This design was run with a modified .lib file in place of the original IHP SG13G2 PDK's. Gate delays, capacitances and power were changed (see the excerpt below), so these are not the results of the original IHP SG13G2. The PDK's .lef, .gds and wire RC files are unchanged.

[config.mk]
export PLATFORM = ihp-sg13g2
export DESIGN_NAME = mem_arbiter
export DESIGN_NICKNAME = d
export VERILOG_FILES = /design/src/rtl/mem_arbiter.sv
export SDC_FILE = /design/constraint.sdc
export NUM_CORES = 1
export LEC_CHECK = 0
export BUFFER_PORTS_ARGS = -buffer_cell sg13g2_buf_2
export CELL_PAD_IN_SITES_DETAIL_PLACEMENT = 1
export CELL_PAD_IN_SITES_GLOBAL_PLACEMENT = 1
export CORE_ASPECT_RATIO = 0.8
export CORE_MARGIN = 24
export CORE_UTILIZATION = 36
export DETAILED_ROUTE_END_ITERATION = 6
export GPL_TIMING_DRIVEN = 0
export HOLD_SLACK_MARGIN = 0.02
export LIB_FILES = /design/modified/sg13g2_stdcell_typ_1p20V_25C.lib
export PLACE_DENSITY = 0.93
export SYNTH_ARGS = -nofsm -noshare
export SYNTH_HDL_FRONTEND = slang
export SYNTH_SLANG_ARGS = --single-unit
[constraint.sdc]
create_clock -name clk -period 3.3 [get_ports clk]
set_input_delay 0.33 -clock clk [delete_from_list [all_inputs] [get_ports clk]]
set_output_delay 0.33 -clock clk [all_outputs]
set_load 0.05 [all_outputs]
[src/rtl/mem_arbiter.sv]
// Arbitrates one single-port memory between an instruction-fetch port and a load/store port.
// Data has priority, bounded by a starvation limit; a response timeout returns an error.
module mem_arbiter #(
  parameter int unsigned MAX_STREAK = 4,
  parameter int unsigned TIMEOUT    = 16
) (
  input  logic        clk,
  input  logic        reset,

  input  logic        if_req,
  input  logic [31:0] if_addr,
  output logic        if_ready,
  output logic        if_rvalid,
  output logic [31:0] if_rdata,
  output logic        if_err,

  input  logic        d_req,
  input  logic        d_we,
  input  logic [31:0] d_addr,
  input  logic [31:0] d_wdata,
  input  logic [3:0]  d_wstrb,
  output logic        d_ready,
  output logic        d_rvalid,
  output logic [31:0] d_rdata,
  output logic        d_err,

  output logic        mem_req,
  output logic        mem_we,
  output logic [31:0] mem_addr,
  output logic [31:0] mem_wdata,
  output logic [3:0]  mem_wstrb,
  input  logic        mem_ready,
  input  logic        mem_rvalid,
  input  logic [31:0] mem_rdata
);

  localparam logic [7:0]  StreakMax = 8'(MAX_STREAK);
  localparam logic [15:0] TmoLast   = 16'(TIMEOUT - 1);

  typedef enum logic [0:0] {StIdle, StWait} state_e;
  typedef enum logic [0:0] {OwnIf, OwnD} owner_e;

  state_e      state_q, state_d;
  owner_e      owner_q, owner_d;
  logic [7:0]  streak_q, streak_d;
  logic [15:0] tmo_q, tmo_d;

  logic        if_rvalid_q, if_rvalid_d;
  logic        if_err_q, if_err_d;
  logic [31:0] if_rdata_q, if_rdata_d;
  logic        d_rvalid_q, d_rvalid_d;
  logic        d_err_q, d_err_d;
  logic [31:0] d_rdata_q, d_rdata_d;

  logic        idle;
  logic        grant_d;
  logic        grant_if;
  logic        accept;
  logic        resp_fire;
  logic [31:0] resp_data;
  logic        resp_err;

  // Reset gates the combinational handshake so nothing is offered while reset is held.
  always_comb begin
    idle     = (state_q == StIdle) && !reset;
    grant_d  = idle && d_req && !(if_req && (streak_q == StreakMax));
    grant_if = idle && if_req && !grant_d;
    accept   = (grant_d || grant_if) && mem_ready;
  end

  always_comb begin
    mem_req   = 1'b0;
    mem_we    = 1'b0;
    mem_addr  = '0;
    mem_wdata = '0;
    mem_wstrb = '0;
    if (grant_d) begin
      mem_req   = 1'b1;
      mem_we    = d_we;
      mem_addr  = d_addr;
      mem_wdata = d_wdata;
      mem_wstrb = d_wstrb;
    end else if (grant_if) begin
      mem_req  = 1'b1;
      mem_addr = if_addr;
    end
    if_ready = grant_if && mem_ready;
    d_ready  = grant_d && mem_ready;
  end

  // A real response in the final timeout cycle takes precedence over the error.
  always_comb begin
    resp_fire = (state_q == StWait) && (mem_rvalid || (tmo_q == TmoLast));
    resp_data = mem_rvalid ? mem_rdata : 32'h0;
    resp_err  = !mem_rvalid;
  end

  always_comb begin
    state_d     = state_q;
    owner_d     = owner_q;
    streak_d    = streak_q;
    tmo_d       = tmo_q;
    if_rvalid_d = 1'b0;
    if_err_d    = 1'b0;
    if_rdata_d  = if_rdata_q;
    d_rvalid_d  = 1'b0;
    d_err_d     = 1'b0;
    d_rdata_d   = d_rdata_q;

    unique case (state_q)
      StIdle: begin
        if (accept) begin
          state_d = StWait;
          owner_d = grant_d ? OwnD : OwnIf;
          tmo_d   = '0;
          if (grant_d && if_req) begin
            streak_d = (streak_q == StreakMax) ? streak_q : streak_q + 8'd1;
          end else begin
            streak_d = '0;
          end
        end
      end
      StWait: begin
        tmo_d = tmo_q + 16'd1;
        if (resp_fire) begin
          state_d = StIdle;
          tmo_d   = '0;
          if (owner_q == OwnD) begin
            d_rvalid_d = 1'b1;
            d_err_d    = resp_err;
            d_rdata_d  = resp_data;
          end else begin
            if_rvalid_d = 1'b1;
            if_err_d    = resp_err;
            if_rdata_d  = resp_data;
          end
        end
      end
    endcase
  end

  always_ff @(posedge clk or posedge reset) begin
    if (reset) begin
      state_q     <= StIdle;
      owner_q     <= OwnIf;
      streak_q    <= '0;
      tmo_q       <= '0;
      if_rvalid_q <= 1'b0;
      if_err_q    <= 1'b0;
      if_rdata_q  <= '0;
      d_rvalid_q  <= 1'b0;
      d_err_q     <= 1'b0;
      d_rdata_q   <= '0;
    end else begin
      state_q     <= state_d;
      owner_q     <= owner_d;
      streak_q    <= streak_d;
      tmo_q       <= tmo_d;
      if_rvalid_q <= if_rvalid_d;
      if_err_q    <= if_err_d;
      if_rdata_q  <= if_rdata_d;
      d_rvalid_q  <= d_rvalid_d;
      d_err_q     <= d_err_d;
      d_rdata_q   <= d_rdata_d;
    end
  end

  assign if_rvalid = if_rvalid_q;
  assign if_err    = if_err_q;
  assign if_rdata  = if_rdata_q;
  assign d_rvalid  = d_rvalid_q;
  assign d_err     = d_err_q;
  assign d_rdata   = d_rdata_q;

endmodule

[ihp-sg13g2_excerpts/config.mk]
# Excerpt of ihp-sg13g2/config.mk
# The design's config.mk overrides what is set with ?=.
export DONT_USE_CELLS += \
sg13g2_lgcp_1 \
sg13g2_sighold \
sg13g2_slgcp_1 \
sg13g2_dfrbp_2
export IO_PLACER_V ?= Metal2
export IO_PLACER_H ?= Metal3
export CORE_MARGIN ?= 17.5
export PLACE_DENSITY ?= 0.65
export MIN_ROUTING_LAYER    ?= Metal2
export MAX_ROUTING_LAYER    ?= Metal5
[ihp-sg13g2_excerpts/tech.lef]
# Excerpt of ihp-sg13g2/lef/sg13g2_tech.lef
LAYER Metal1
  TYPE ROUTING ;
  DIRECTION HORIZONTAL ;
  PITCH 0.42 ;
  WIDTH 0.16 ;
END Metal1
LAYER Metal2
  TYPE ROUTING ;
  DIRECTION VERTICAL ;
  PITCH 0.48 ;
  WIDTH 0.20 ;
END Metal2
LAYER Metal3
  TYPE ROUTING ;
  DIRECTION HORIZONTAL ;
  PITCH 0.42 ;
  WIDTH 0.20 ;
END Metal3
LAYER Metal4
  TYPE ROUTING ;
  DIRECTION VERTICAL ;
  PITCH 0.48 ;
  WIDTH 0.20 ;
END Metal4
LAYER Metal5
  TYPE ROUTING ;
  DIRECTION HORIZONTAL ;
  PITCH 0.42 ;
  WIDTH 0.20 ;
END Metal5
# Excerpt of ihp-sg13g2/lef/sg13g2_stdcell.lef
SITE CoreSite
  CLASS CORE ;
  SIZE 0.48 BY 3.78 ;
END CoreSite
[ihp-sg13g2_excerpts/setRC.tcl]
# Excerpt of ihp-sg13g2/setRC.tcl
# Resistance in kohm and capacitance in pF, per um of wire. Final timing uses extracted values instead.
set_layer_rc -layer Metal2 -resistance 2.53519E-03 -capacitance 1.69121E-04
set_layer_rc -layer Metal3 -resistance 1.54329E-03 -capacitance 1.82832E-04
set_layer_rc -layer Metal4 -resistance 6.31424E-04 -capacitance 1.66454E-04
set_layer_rc -layer Metal5 -resistance 6.84051E-04 -capacitance 8.57431E-05
set_wire_rc -signal -resistance 2.07259E-03 -capacitance 1.73072E-04
set_wire_rc -clock -resistance 2.48603E-03 -capacitance 1.44812E-04
[ihp-sg13g2_excerpts/modified/cells.lib]
/* modified .lib: these are not the original PDK's values */
/* An excerpt, not the whole library; the values are the modified ones that the flow read. It holds,
   for a selection of cell families, the type with the most instances after synthesis. Some cells of
   the worst setup path after layout are included. Some of that path's arcs have their delay table,
   with only the index points near the path's slews and loads. Where several tables fit an arc's
   edges, the slowest sets its delay; tables that set no delay on this path are left out. Further
   tables are examples, with their first few index points only. Everything else is left out. */
/* /design/modified/sg13g2_stdcell_typ_1p20V_25C.lib (modified) */
library (sg13g2_stdcell_typ_1p20V_25C) {
  delay_model : table_lookup;
  capacitive_load_unit (1,pf);
  leakage_power_unit : "1pW";
  time_unit : "1ns";
  voltage_unit : "1V";
  input_threshold_pct_fall : 50;
  input_threshold_pct_rise : 50;
  nom_voltage : 1.2;
  output_threshold_pct_fall : 50;
  output_threshold_pct_rise : 50;
  slew_lower_threshold_pct_fall : 20;
  slew_lower_threshold_pct_rise : 20;
  slew_upper_threshold_pct_fall : 80;
  slew_upper_threshold_pct_rise : 80;
  power_lut_template (POWER_7x7ds1) {
    variable_1 : input_transition_time;
    variable_2 : total_output_net_capacitance;
  }
  lu_table_template (TIMING_DELAY_7x7ds1) {
    variable_1 : input_net_transition;
    variable_2 : total_output_net_capacitance;
  }
  power_lut_template (passive_POWER_7x1ds1) {
    variable_1 : input_transition_time;
  }
  cell (sg13g2_a21o_1) {
    area : 12.7008;
    cell_leakage_power : 104.475;
    pin (X) {
      direction : "output";
      function : "((A1*A2)+B1)";
      internal_power () {
        related_pin : "B1";
        rise_power (POWER_7x7ds1) {
          index_1 ("0.0186, 0.0966, 0.174");
          index_2 ("0.001, 0.0234");
          values ( \
            "0.00595696, 0.0063536", \
            "0.00561762, 0.00595424", \
            "0.00562437, 0.00584855" \
          );
        }
      }
    }
    pin (A1) {
      direction : "input";
      capacitance : 0.00220124;
    }
    pin (A2) {
      direction : "input";
      capacitance : 0.00227395;
    }
    pin (B1) {
      direction : "input";
      capacitance : 0.00213162;
    }
  }
  cell (sg13g2_a22oi_1) {
    area : 10.8486;
    pin (Y) {
      direction : "output";
      function : "!((A1*A2)+(B1*B2))";
      timing () {
        related_pin : "B2";
        timing_sense : negative_unate;
        timing_type : combinational;
        when : "(A1 * !A2)";
        cell_fall (TIMING_DELAY_7x7ds1) {
          index_1 ("0.0186, 0.0966");
          index_2 ("0.001, 0.0234");
          values ( \
            "0.0667832, 0.24802", \
            "0.115511, 0.328909" \
          );
        }
      }
    }
    pin (A1) {
      direction : "input";
      capacitance : 0.00251392;
    }
    pin (A2) {
      direction : "input";
      capacitance : 0.00250751;
    }
    pin (B1) {
      direction : "input";
      capacitance : 0.00246067;
    }
    pin (B2) {
      direction : "input";
      capacitance : 0.00244247;
    }
  }
  cell (sg13g2_and2_1) {
    area : 9.072;
    cell_leakage_power : 103.208;
    pin (X) {
      direction : "output";
      function : "(A*B)";
      timing () {
        related_pin : "A";
        timing_sense : positive_unate;
        timing_type : combinational;
        cell_rise (TIMING_DELAY_7x7ds1) {
          index_1 ("0.0186, 0.0966, 0.174");
          index_2 ("0.001, 0.0234, 0.039");
          values ( \
            "0.103424, 0.210728, 0.278905", \
            "0.15364, 0.262462, 0.33052", \
            "0.186593, 0.296704, 0.365115" \
          );
        }
      }
      internal_power () {
        related_pin : "B";
        rise_power (POWER_7x7ds1) {
          index_1 ("0.0186, 0.0966");
          index_2 ("0.001, 0.0234, 0.039");
          values ( \
            "0.00484723, 0.00509689, 0.00509834", \
            "0.0046943, 0.00491779, 0.00497755" \
          );
        }
      }
    }
    pin (A) {
      direction : "input";
      capacitance : 0.00246628;
    }
    pin (B) {
      direction : "input";
      capacitance : 0.00246004;
    }
  }
  cell (sg13g2_buf_1) {
    area : 7.2576;
    cell_leakage_power : 70.6029;
    pin (X) {
      direction : "output";
      function : "A";
    }
    pin (A) {
      direction : "input";
      capacitance : 0.00233129;
    }
  }
  cell (sg13g2_buf_8) {
    area : 23.5872;
    pin (X) {
      direction : "output";
      function : "A";
      timing () {
        related_pin : "A";
        timing_sense : positive_unate;
        timing_type : combinational;
        cell_rise (TIMING_DELAY_7x7ds1) {
          index_1 ("0.0966, 0.174, 0.3294");
          index_2 ("0.001, 0.1872");
          values ( \
            "0.184547, 0.330359", \
            "0.233004, 0.382684", \
            "0.303073, 0.461545" \
          );
        }
      }
    }
    pin (A) {
      direction : "input";
      capacitance : 0.00882275;
    }
  }
  cell (sg13g2_dfrbpq_1) {
    area : 48.9888;
    cell_leakage_power : 255.258;
    pin (Q) {
      direction : "output";
      function : "IQ";
    }
    pin (CLK) {
      direction : "input";
      capacitance : 0.0026035;
      internal_power () {
        rise_power (passive_POWER_7x1ds1) {
          index_1 ("0.0186, 0.0966, 0.174");
          values ( \
            "0.00894791, 0.00863501, 0.00865639" \
          );
        }
      }
    }
    pin (D) {
      direction : "input";
      capacitance : 0.00133444;
    }
    pin (RESET_B) {
      direction : "input";
      capacitance : 0.00478146;
    }
    ff (IQ,IQN) {
      clear : "RESET_B'";
      clocked_on : "CLK";
      next_state : "D";
    }
  }
  cell (sg13g2_dfrbpq_2) {
    area : 50.8032;
    pin (Q) {
      direction : "output";
      function : "IQ";
      timing () {
        related_pin : "CLK";
        timing_sense : non_unate;
        timing_type : rising_edge;
        cell_fall (TIMING_DELAY_7x7ds1) {
          index_1 ("0.0186, 0.0966");
          index_2 ("0.001, 0.0468, 0.078");
          values ( \
            "0.258534, 0.355212, 0.409553", \
            "0.316778, 0.413345, 0.467745" \
          );
        }
      }
    }
    pin (CLK) {
      direction : "input";
      capacitance : 0.00261232;
    }
    pin (D) {
      direction : "input";
      capacitance : 0.00133788;
    }
    pin (RESET_B) {
      direction : "input";
      capacitance : 0.00482288;
    }
    ff (IQ,IQN) {
      clear : "RESET_B'";
      clocked_on : "CLK";
      next_state : "D";
    }
  }
  cell (sg13g2_inv_1) {
    area : 5.4432;
    cell_leakage_power : 56.7029;
    pin (Y) {
      direction : "output";
      function : "!(A)";
      timing () {
        related_pin : "A";
        timing_sense : negative_unate;
        timing_type : combinational;
        cell_rise (TIMING_DELAY_7x7ds1) {
          index_1 ("0.0186, 0.0966, 0.174");
          index_2 ("0.001, 0.0234, 0.039");
          values ( \
            "0.0269398, 0.111215, 0.167859", \
            "0.0521818, 0.166866, 0.225768", \
            "0.0647917, 0.210949, 0.27672" \
          );
        }
      }
    }
    pin (A) {
      direction : "input";
      capacitance : 0.00295347;
    }
  }
  cell (sg13g2_nand2_1) {
    area : 7.2576;
    cell_leakage_power : 41.4353;
    pin (Y) {
      direction : "output";
      function : "!(A*B)";
    }
    pin (A) {
      direction : "input";
      capacitance : 0.00210673;
    }
    pin (B) {
      direction : "input";
      capacitance : 0.00217403;
    }
  }
  cell (sg13g2_nand4_1) {
    area : 10.8864;
    pin (Y) {
      direction : "output";
      function : "!(A*B*C*D)";
      timing () {
        related_pin : "B";
        timing_sense : negative_unate;
        timing_type : combinational;
        cell_fall (TIMING_DELAY_7x7ds1) {
          index_1 ("0.0966, 0.174");
          index_2 ("0.001, 0.0234");
          values ( \
            "0.17673, 0.51183", \
            "0.210276, 0.567103" \
          );
        }
      }
    }
    pin (A) {
      direction : "input";
      capacitance : 0.00209585;
    }
    pin (B) {
      direction : "input";
      capacitance : 0.00219755;
    }
    pin (C) {
      direction : "input";
      capacitance : 0.00221122;
    }
    pin (D) {
      direction : "input";
      capacitance : 0.00218952;
    }
  }
  cell (sg13g2_nor2_1) {
    area : 7.2576;
    cell_leakage_power : 59.7049;
    pin (Y) {
      direction : "output";
      function : "!(A+B)";
    }
    pin (A) {
      direction : "input";
      capacitance : 0.00319271;
    }
    pin (B) {
      direction : "input";
      capacitance : 0.00306501;
    }
  }
  cell (sg13g2_nor4_2) {
    area : 21.7728;
    pin (Y) {
      direction : "output";
      function : "!(A+B+C+D)";
      timing () {
        related_pin : "A";
        timing_sense : negative_unate;
        timing_type : combinational;
        cell_rise (TIMING_DELAY_7x7ds1) {
          index_1 ("0.0186, 0.0966");
          index_2 ("0.001, 0.0468");
          values ( \
            "0.115652, 0.401559", \
            "0.142126, 0.428605" \
          );
        }
      }
    }
    pin (A) {
      direction : "input";
      capacitance : 0.00604682;
    }
    pin (B) {
      direction : "input";
      capacitance : 0.00600302;
    }
    pin (C) {
      direction : "input";
      capacitance : 0.00595566;
    }
    pin (D) {
      direction : "input";
      capacitance : 0.00581067;
    }
  }
  cell (sg13g2_o21ai_1) {
    area : 9.072;
    cell_leakage_power : 62.0536;
    pin (Y) {
      direction : "output";
      function : "!((A1+A2)*B1)";
      timing () {
        related_pin : "A1";
        timing_sense : negative_unate;
        timing_type : combinational;
        cell_rise (TIMING_DELAY_7x7ds1) {
          index_1 ("0.0186, 0.0966, 0.174");
          index_2 ("0.001, 0.0234");
          values ( \
            "0.107615, 0.360039", \
            "0.153511, 0.412212", \
            "0.183353, 0.456862" \
          );
        }
      }
    }
    pin (A1) {
      direction : "input";
      capacitance : 0.00323669;
    }
    pin (A2) {
      direction : "input";
      capacitance : 0.00320698;
    }
    pin (B1) {
      direction : "input";
      capacitance : 0.00308124;
    }
  }
  cell (sg13g2_or4_1) {
    area : 14.5152;
    cell_leakage_power : 68.26;
    pin (X) {
      direction : "output";
      function : "(A+B+C+D)";
      timing () {
        related_pin : "A";
        timing_sense : positive_unate;
        timing_type : combinational;
        cell_rise (TIMING_DELAY_7x7ds1) {
          index_1 ("0.0186, 0.0966, 0.174");
          index_2 ("0.001, 0.0234, 0.039");
          values ( \
            "0.071603, 0.145422, 0.192259", \
            "0.117268, 0.190925, 0.237777", \
            "0.148823, 0.223789, 0.270471" \
          );
        }
      }
    }
    pin (A) {
      direction : "input";
      capacitance : 0.00227731;
    }
    pin (B) {
      direction : "input";
      capacitance : 0.00219749;
    }
    pin (C) {
      direction : "input";
      capacitance : 0.00216866;
    }
    pin (D) {
      direction : "input";
      capacitance : 0.00209642;
    }
  }
  cell (sg13g2_xor2_1) {
    area : 14.5152;
    cell_leakage_power : 140.461;
    pin (X) {
      direction : "output";
      function : "(A^B)";
      timing () {
        related_pin : "A";
        timing_sense : non_unate;
        timing_type : combinational;
        cell_rise (TIMING_DELAY_7x7ds1) {
          index_1 ("0.0186, 0.0966, 0.174");
          index_2 ("0.001, 0.0234");
          values ( \
            "0.106294, 0.345107", \
            "0.158085, 0.405018", \
            "0.189779, 0.45545" \
          );
        }
      }
    }
    pin (A) {
      direction : "input";
      capacitance : 0.00442386;
    }
    pin (B) {
      direction : "input";
      capacitance : 0.00395442;
    }
  }
}
# results with the modified .lib
### The excerpt's cells in the synthesized netlist

Instances and area:

| library cell | number | total area (µm²) |
|---|---|---|
| and2_1 | 108 | 979.8 |
| dfrbpq_1 | 94 | 4604.9 |
| a21o_1 | 72 | 914.5 |
| inv_1 | 48 | 261.3 |
| a22oi_1 | 37 | 401.4 |
| o21ai_1 | 25 | 226.8 |
| buf_1 | 20 | 145.2 |
| nand2_1 | 18 | 130.6 |
| nand4_1 | 11 | 119.8 |
| nor2_1 | 10 | 72.6 |
| buf_8 | 6 | 141.5 |
| or4_1 | 2 | 29.0 |
| xor2_1 | 1 | 14.5 |
| other types (16) | 71 | 854.6 |
| total | 523 | 8896.4 |

### Cell delays on the worst setup path of the routed design

Extracted parasitics: loads include the wires, and delays are computed at the effective capacitance, not at the whole load.

| start of the path | value |
|---|---|
| kind | register -> output |
| launch clock arrival | 0.6555 ns |

Arc by arc:

| library cell | timing arc | edges | wire delay to the input (ns) | input transition (ns) | fanout | load (pF) | arc delay (ns) | output arrival (ns) |
|---|---|---|---|---|---|---|---|---|
| dfrbpq_2 | CLK->Q | rise->fall | 0.0000 | 0.0733 | 2 | 0.0165 | 0.3320 | 0.9876 |
| nor4_2 | A->Y | fall->rise | 0.0003 | 0.0592 | 2 | 0.0077 | 0.1713 | 1.1591 |
| nand4_1 | B->Y | rise->fall | 0.0000 | 0.1381 | 2 | 0.0083 | 0.3081 | 1.4673 |
| buf_1 | A->X | fall->fall | 0.0001 | 0.2575 | 1 | 0.0058 | 0.2621 | 1.7295 |
| a21oi_2 | A1->Y | fall->rise | 0.0000 | 0.0698 | 1 | 0.0096 | 0.1645 | 1.8941 |
| buf_8 | A->X | rise->rise | 0.0000 | 0.1976 | 5 | 0.0710 | 0.3000 | 2.1941 |
| buf_16 | A->X | rise->rise | 0.0006 | 0.1042 | 3 | 0.0391 | 0.2041 | 2.3988 |
| buf_16 | A->X | rise->rise | 0.0011 | 0.0536 | 8 | 0.0434 | 0.1598 | 2.5598 |
| a22oi_1 | B2->Y | rise->fall | 0.0012 | 0.0508 | 1 | 0.0081 | 0.1483 | 2.7093 |
| inv_1 | A->Y | fall->rise | 0.0001 | 0.1411 | 1 | 0.0136 | 0.1338 | 2.8432 |
| buf_8 | A->X | rise->rise | 0.0002 | 0.1104 | 1 | 0.0593 | 0.2384 | 3.0817 |

| at the end point | value |
|---|---|
| arrival time | 3.0832 ns |
| required time | 2.9700 ns |
| slack | -0.1132 ns |

# results with the modified .lib
==> summary.md <==
| Metric | Value |
|---|---|
| Clock buffer count from CTS | `17` |
| Final standard cell count with taps included and fillers excluded | `879` |
| Average size of a mapped cell | `about 17 sq um` |
| Highest cell delay on the worst timing path | `0.33 ns` |
| Routed len/inst | `roughly 38 um` |
| TritonCTS clock tree | `done` |
| Overall die area | `42200 sq um` |
| Combined flip-flop and latch cell area | `between 4000 and 5000 sq um` |
| Library cell occupying the most area in the post-synthesis netlist | `dfrbpq_1` |
| Clock slew at the register clock pins of the worst setup and hold paths | `0.07 ns` |
| Post-synthesis instance area | `between 8000 and 9000 sq um` |
| Hold_ws | `about 0.096 ns` |
| Global-route wire length before repair | `46.3 mm` |
| Critical path arrival | `3.08 ns` |
| Worst Max-Slew Pin Slew | `0.588 ns` |
| Height of the die | `189 um` |
| Fraction of synthesized cell area taken by the top area cell type | `51.8%` |
| Standard-cell row count | `36` |
| Net count of the mapped netlist | `662` |
| Endpoint required time on the critical path | `between 2 and 3 ns` |
| Detailed router's first-iteration violation count | `about 340` |
| CP Cell Sequence | `nor4_2, nand4_1, buf_1, a21oi_2, buf_8, buf_16, buf_16, a22oi_1, inv_1, buf_8` |
| Worst supply voltage drop on vdd | `3.71 mV` |
| Cell with the biggest individual delay on the critical path | `dfrbpq_2` |
| Starting density of the core | `around 37%` |
| Die X-Extent | `224 um` |
| Deepest level of the CTS H-tree | `4` |
| Number of top-level pins | `279` |
| Average vias per placed instance | `6.08` |
| Syn Inst Count | `523` |
| Setup WS post-layout | `-0.113 ns` |
| Static Leakage | `about 410 nW` |
| Number of antenna violations at the first check in global routing | `0` |
| DRC | `0` |
| Run status | `finished with violations` |
| Inserted Diodes | `0` |
| Clock root buffer | `buf_8` |
| Most frequent cells in the layout | `buf_2, and2_1, dfrbpq_1` |
| Critical path class | `reg2out` |
| Synth-to-Final Area Change | `50.9%` |
| Worst rel slew slack | `76.5%` |
| Max-fanout violation count | `1` |
| Number of well-tap cells placed | `0` |
| Total number of vias | `5342` |
| Total iterations of the first detailed-routing run | `4` |
| Core Util, Final | `56.2%` |
| Fill cell total of the finished layout | `1617` |
| Failing checks | `fanout limit, setup timing` |
| Hold bufs inserted after CTS | `0` |
| Global router's overall resource usage | `9.84%` |
| Buf/Inv on CP | `6` |
| Antenna-violating nets left | `0` |
| Fraction of the yosys area taken by sequential cells | `51.8%` |
| RSZ-0062 raised after global routing | `true` |
| Most common cell after layout, fill and taps aside | `buf_2` |
| Deepest clock path buffer count | `2` |
| Worst path top cell family by delay | `buffers and inverters` |
| Sink Count | `94` |
| Number of I/O port buffers | `278` |
| Critical-path maximum fanout | `8` |
| Max-cap check violation count | `0` |
| Setup slack after placement | `-0.0811 ns` |
| Area taken by multi-input logic gates | `3500 sq um` |
| Maximum number of pins on one net before global-route repair | `17` |
| Setup crit start kind | `flop` |
| Total wire length after detailed routing | `33.7 mm` |
| Achievable clock frequency | `0.293 GHz` |
| Post-route clock skew | `around 0.0037 ns` |
| Total of flip-flops plus latches after synthesis | `94` |
| Number of distinct library cell variants in the gate-level netlist after synthesis | `29` |
| Placed wire-length estimate after detailed placement | `26.5 mm` |
| Final RePlAce weighted congestion | `0.528` |
| Element type at the critical path end | `output port` |
| Class of the most critical hold timing path | `in2reg` |
| Final hold vios | `0` |
| Final clock period utilization by the worst path | `103%` |
| Number of failing setup endpoints in the final timing report | `23` |
| Final global-route overflow total | `0` |
| Shortest period the worst path allows | `~3.4 ns` |
| Placeable Area | `23900 sq um` |
| Final-stage net count | `1018` |
| Ratio of cells with drive above 1 in the final layout | `40.0%` |
| Syn. warnings | `1` |
| Worst-skew pair later-pin latency | `0.66 ns` |
| Number of global-route vias before repair | `5608` |
| Placed cell count | `between 800 and 900` |
| Power per Cell Area | `292 nW/um^2` |
| Most area-consuming cells after synthesis | `dfrbpq_1, and2_1, a21o_1` |
| Slew Limit Fails | `0` |
synthesized netlist by cell type (all sizes together):
cell type	number
a21o	72
a21oi	10
a22oi	37
and2	108
and3	3
and4	5
buf	40
dfrbpq	94
inv	48
nand2	18
nand2b	7
nand3	6
nand3b	1
nand4	11
nor2	11
nor2b	5
nor3	7
nor4	9
o21ai	25
or2	2
or3	1
or4	2
xor2	1
routing by layer:
metal   routed length (um)  track usage, %  vias to the layer above
Metal1                   -               -                     2560
Metal4                1280          0.0103                        0
Metal3               11800            12.9                      143
Metal5                   0               0                        -
Metal2               20700            28.3                     2639
what timing repair did:
action | 4_1_cts | 5_1_grt
pin swaps | 3 | 27
gates resized for setup | 32 | 91
setup buffers | 19 | 5
gates cloned | 0 | 0
setup endpoints to repair | 78 | 104
registers in the layout, indices dropped and copies added, names as in the netlist:
name / cells
d_rdata: 32
if_rdata: 32
tmo_q: 16
streak_q: 8
d_err: 1
d_rvalid: 1
if_err: 1
if_rvalid: 1
owner_q: 1
state_q: 1
report_power, final:
group,total [W],switching [W],internal [W]
sequential,0.00171,0.000108,0.00160
clock,0.000899,0.000338,0.000561
combinational,0.00131,0.000931,0.000378
total,0.00392,0.00138,0.00254
through the flow:
stage,setup TNS (ns),cell area [sq um],total power [W]
floorplan,0,8900,0.00256
finish,-1.18,13400,0.00392
global placement,-57.51,11400,0.00296
global route,-5.77,13400,0.00406
CTS,-0.0322,12700,0.00390
detailed placement,-0.873,11700,0.00299
final timing paths:
check | slack [ns] | depth (start not counted) | end | start
worst max register to register | -0.02 | 14 | streak_q[7]$_DFFE_PP0P_ | streak_q[1]$_DFFE_PP0P_
worst max-delay path | -0.11 | 10 | mem_addr[8] | streak_q[6]$_DFFE_PP0P_
max in group asynchronous | 1.42 | 5 | if_rdata[17]$_DFFE_PP0P_ | reset
worst min register to register | 0.55 | 1 | d_rdata[4]$_DFFE_PP0P_ | d_rdata[4]$_DFFE_PP0P_
worst min-delay path | 0.1 | 3 | if_rdata[1]$_DFFE_PP0P_ | mem_rdata[1]
min in group asynchronous | 0.68 | 3 | if_rdata[18]$_DFFE_PP0P_ | reset
cell type report:
cell class	count	area share, %
inverters	48	1.97
repair buffers	339	27.1
clock buffers	19	5.71
plain buffers	38	4.78
flip-flops and latches	94	34.4
multi-input cells	341	26.1
worst register-to-register path, stage by stage, from the launching register on:
cell	delay [ns]
dfrbpq_2	0.36
nor2b_1	0.07
nand4_1	0.13
buf_1	0.24
buf_1	0.21
buf_1	0.18
buf_1	0.15
buf_1	0.15
buf_1	0.15
buf_1	0.19
buf_8	0.20
nand4_1	0.34
buf_1	0.34
nor4_1	0.20
a21o_1	0.24
kinds of logic (layout without fill, tap and decap cells):
| group | count (synthesis) | after routing | synth area share, % |
|---|---|---|---|
| and+or+nand+nor | 196 | 196 | 20.5 |
| buffers and inverters | 88 | 444 | 9.18 |
| DFF | 94 | 94 | 51.8 |
| AOI/OAI and AO/OA | 144 | 144 | 18.4 |
| xor gates and xnor gates | 1 | 1 | 0.163 |
Note: power is estimated with default switching activity, not from simulation.
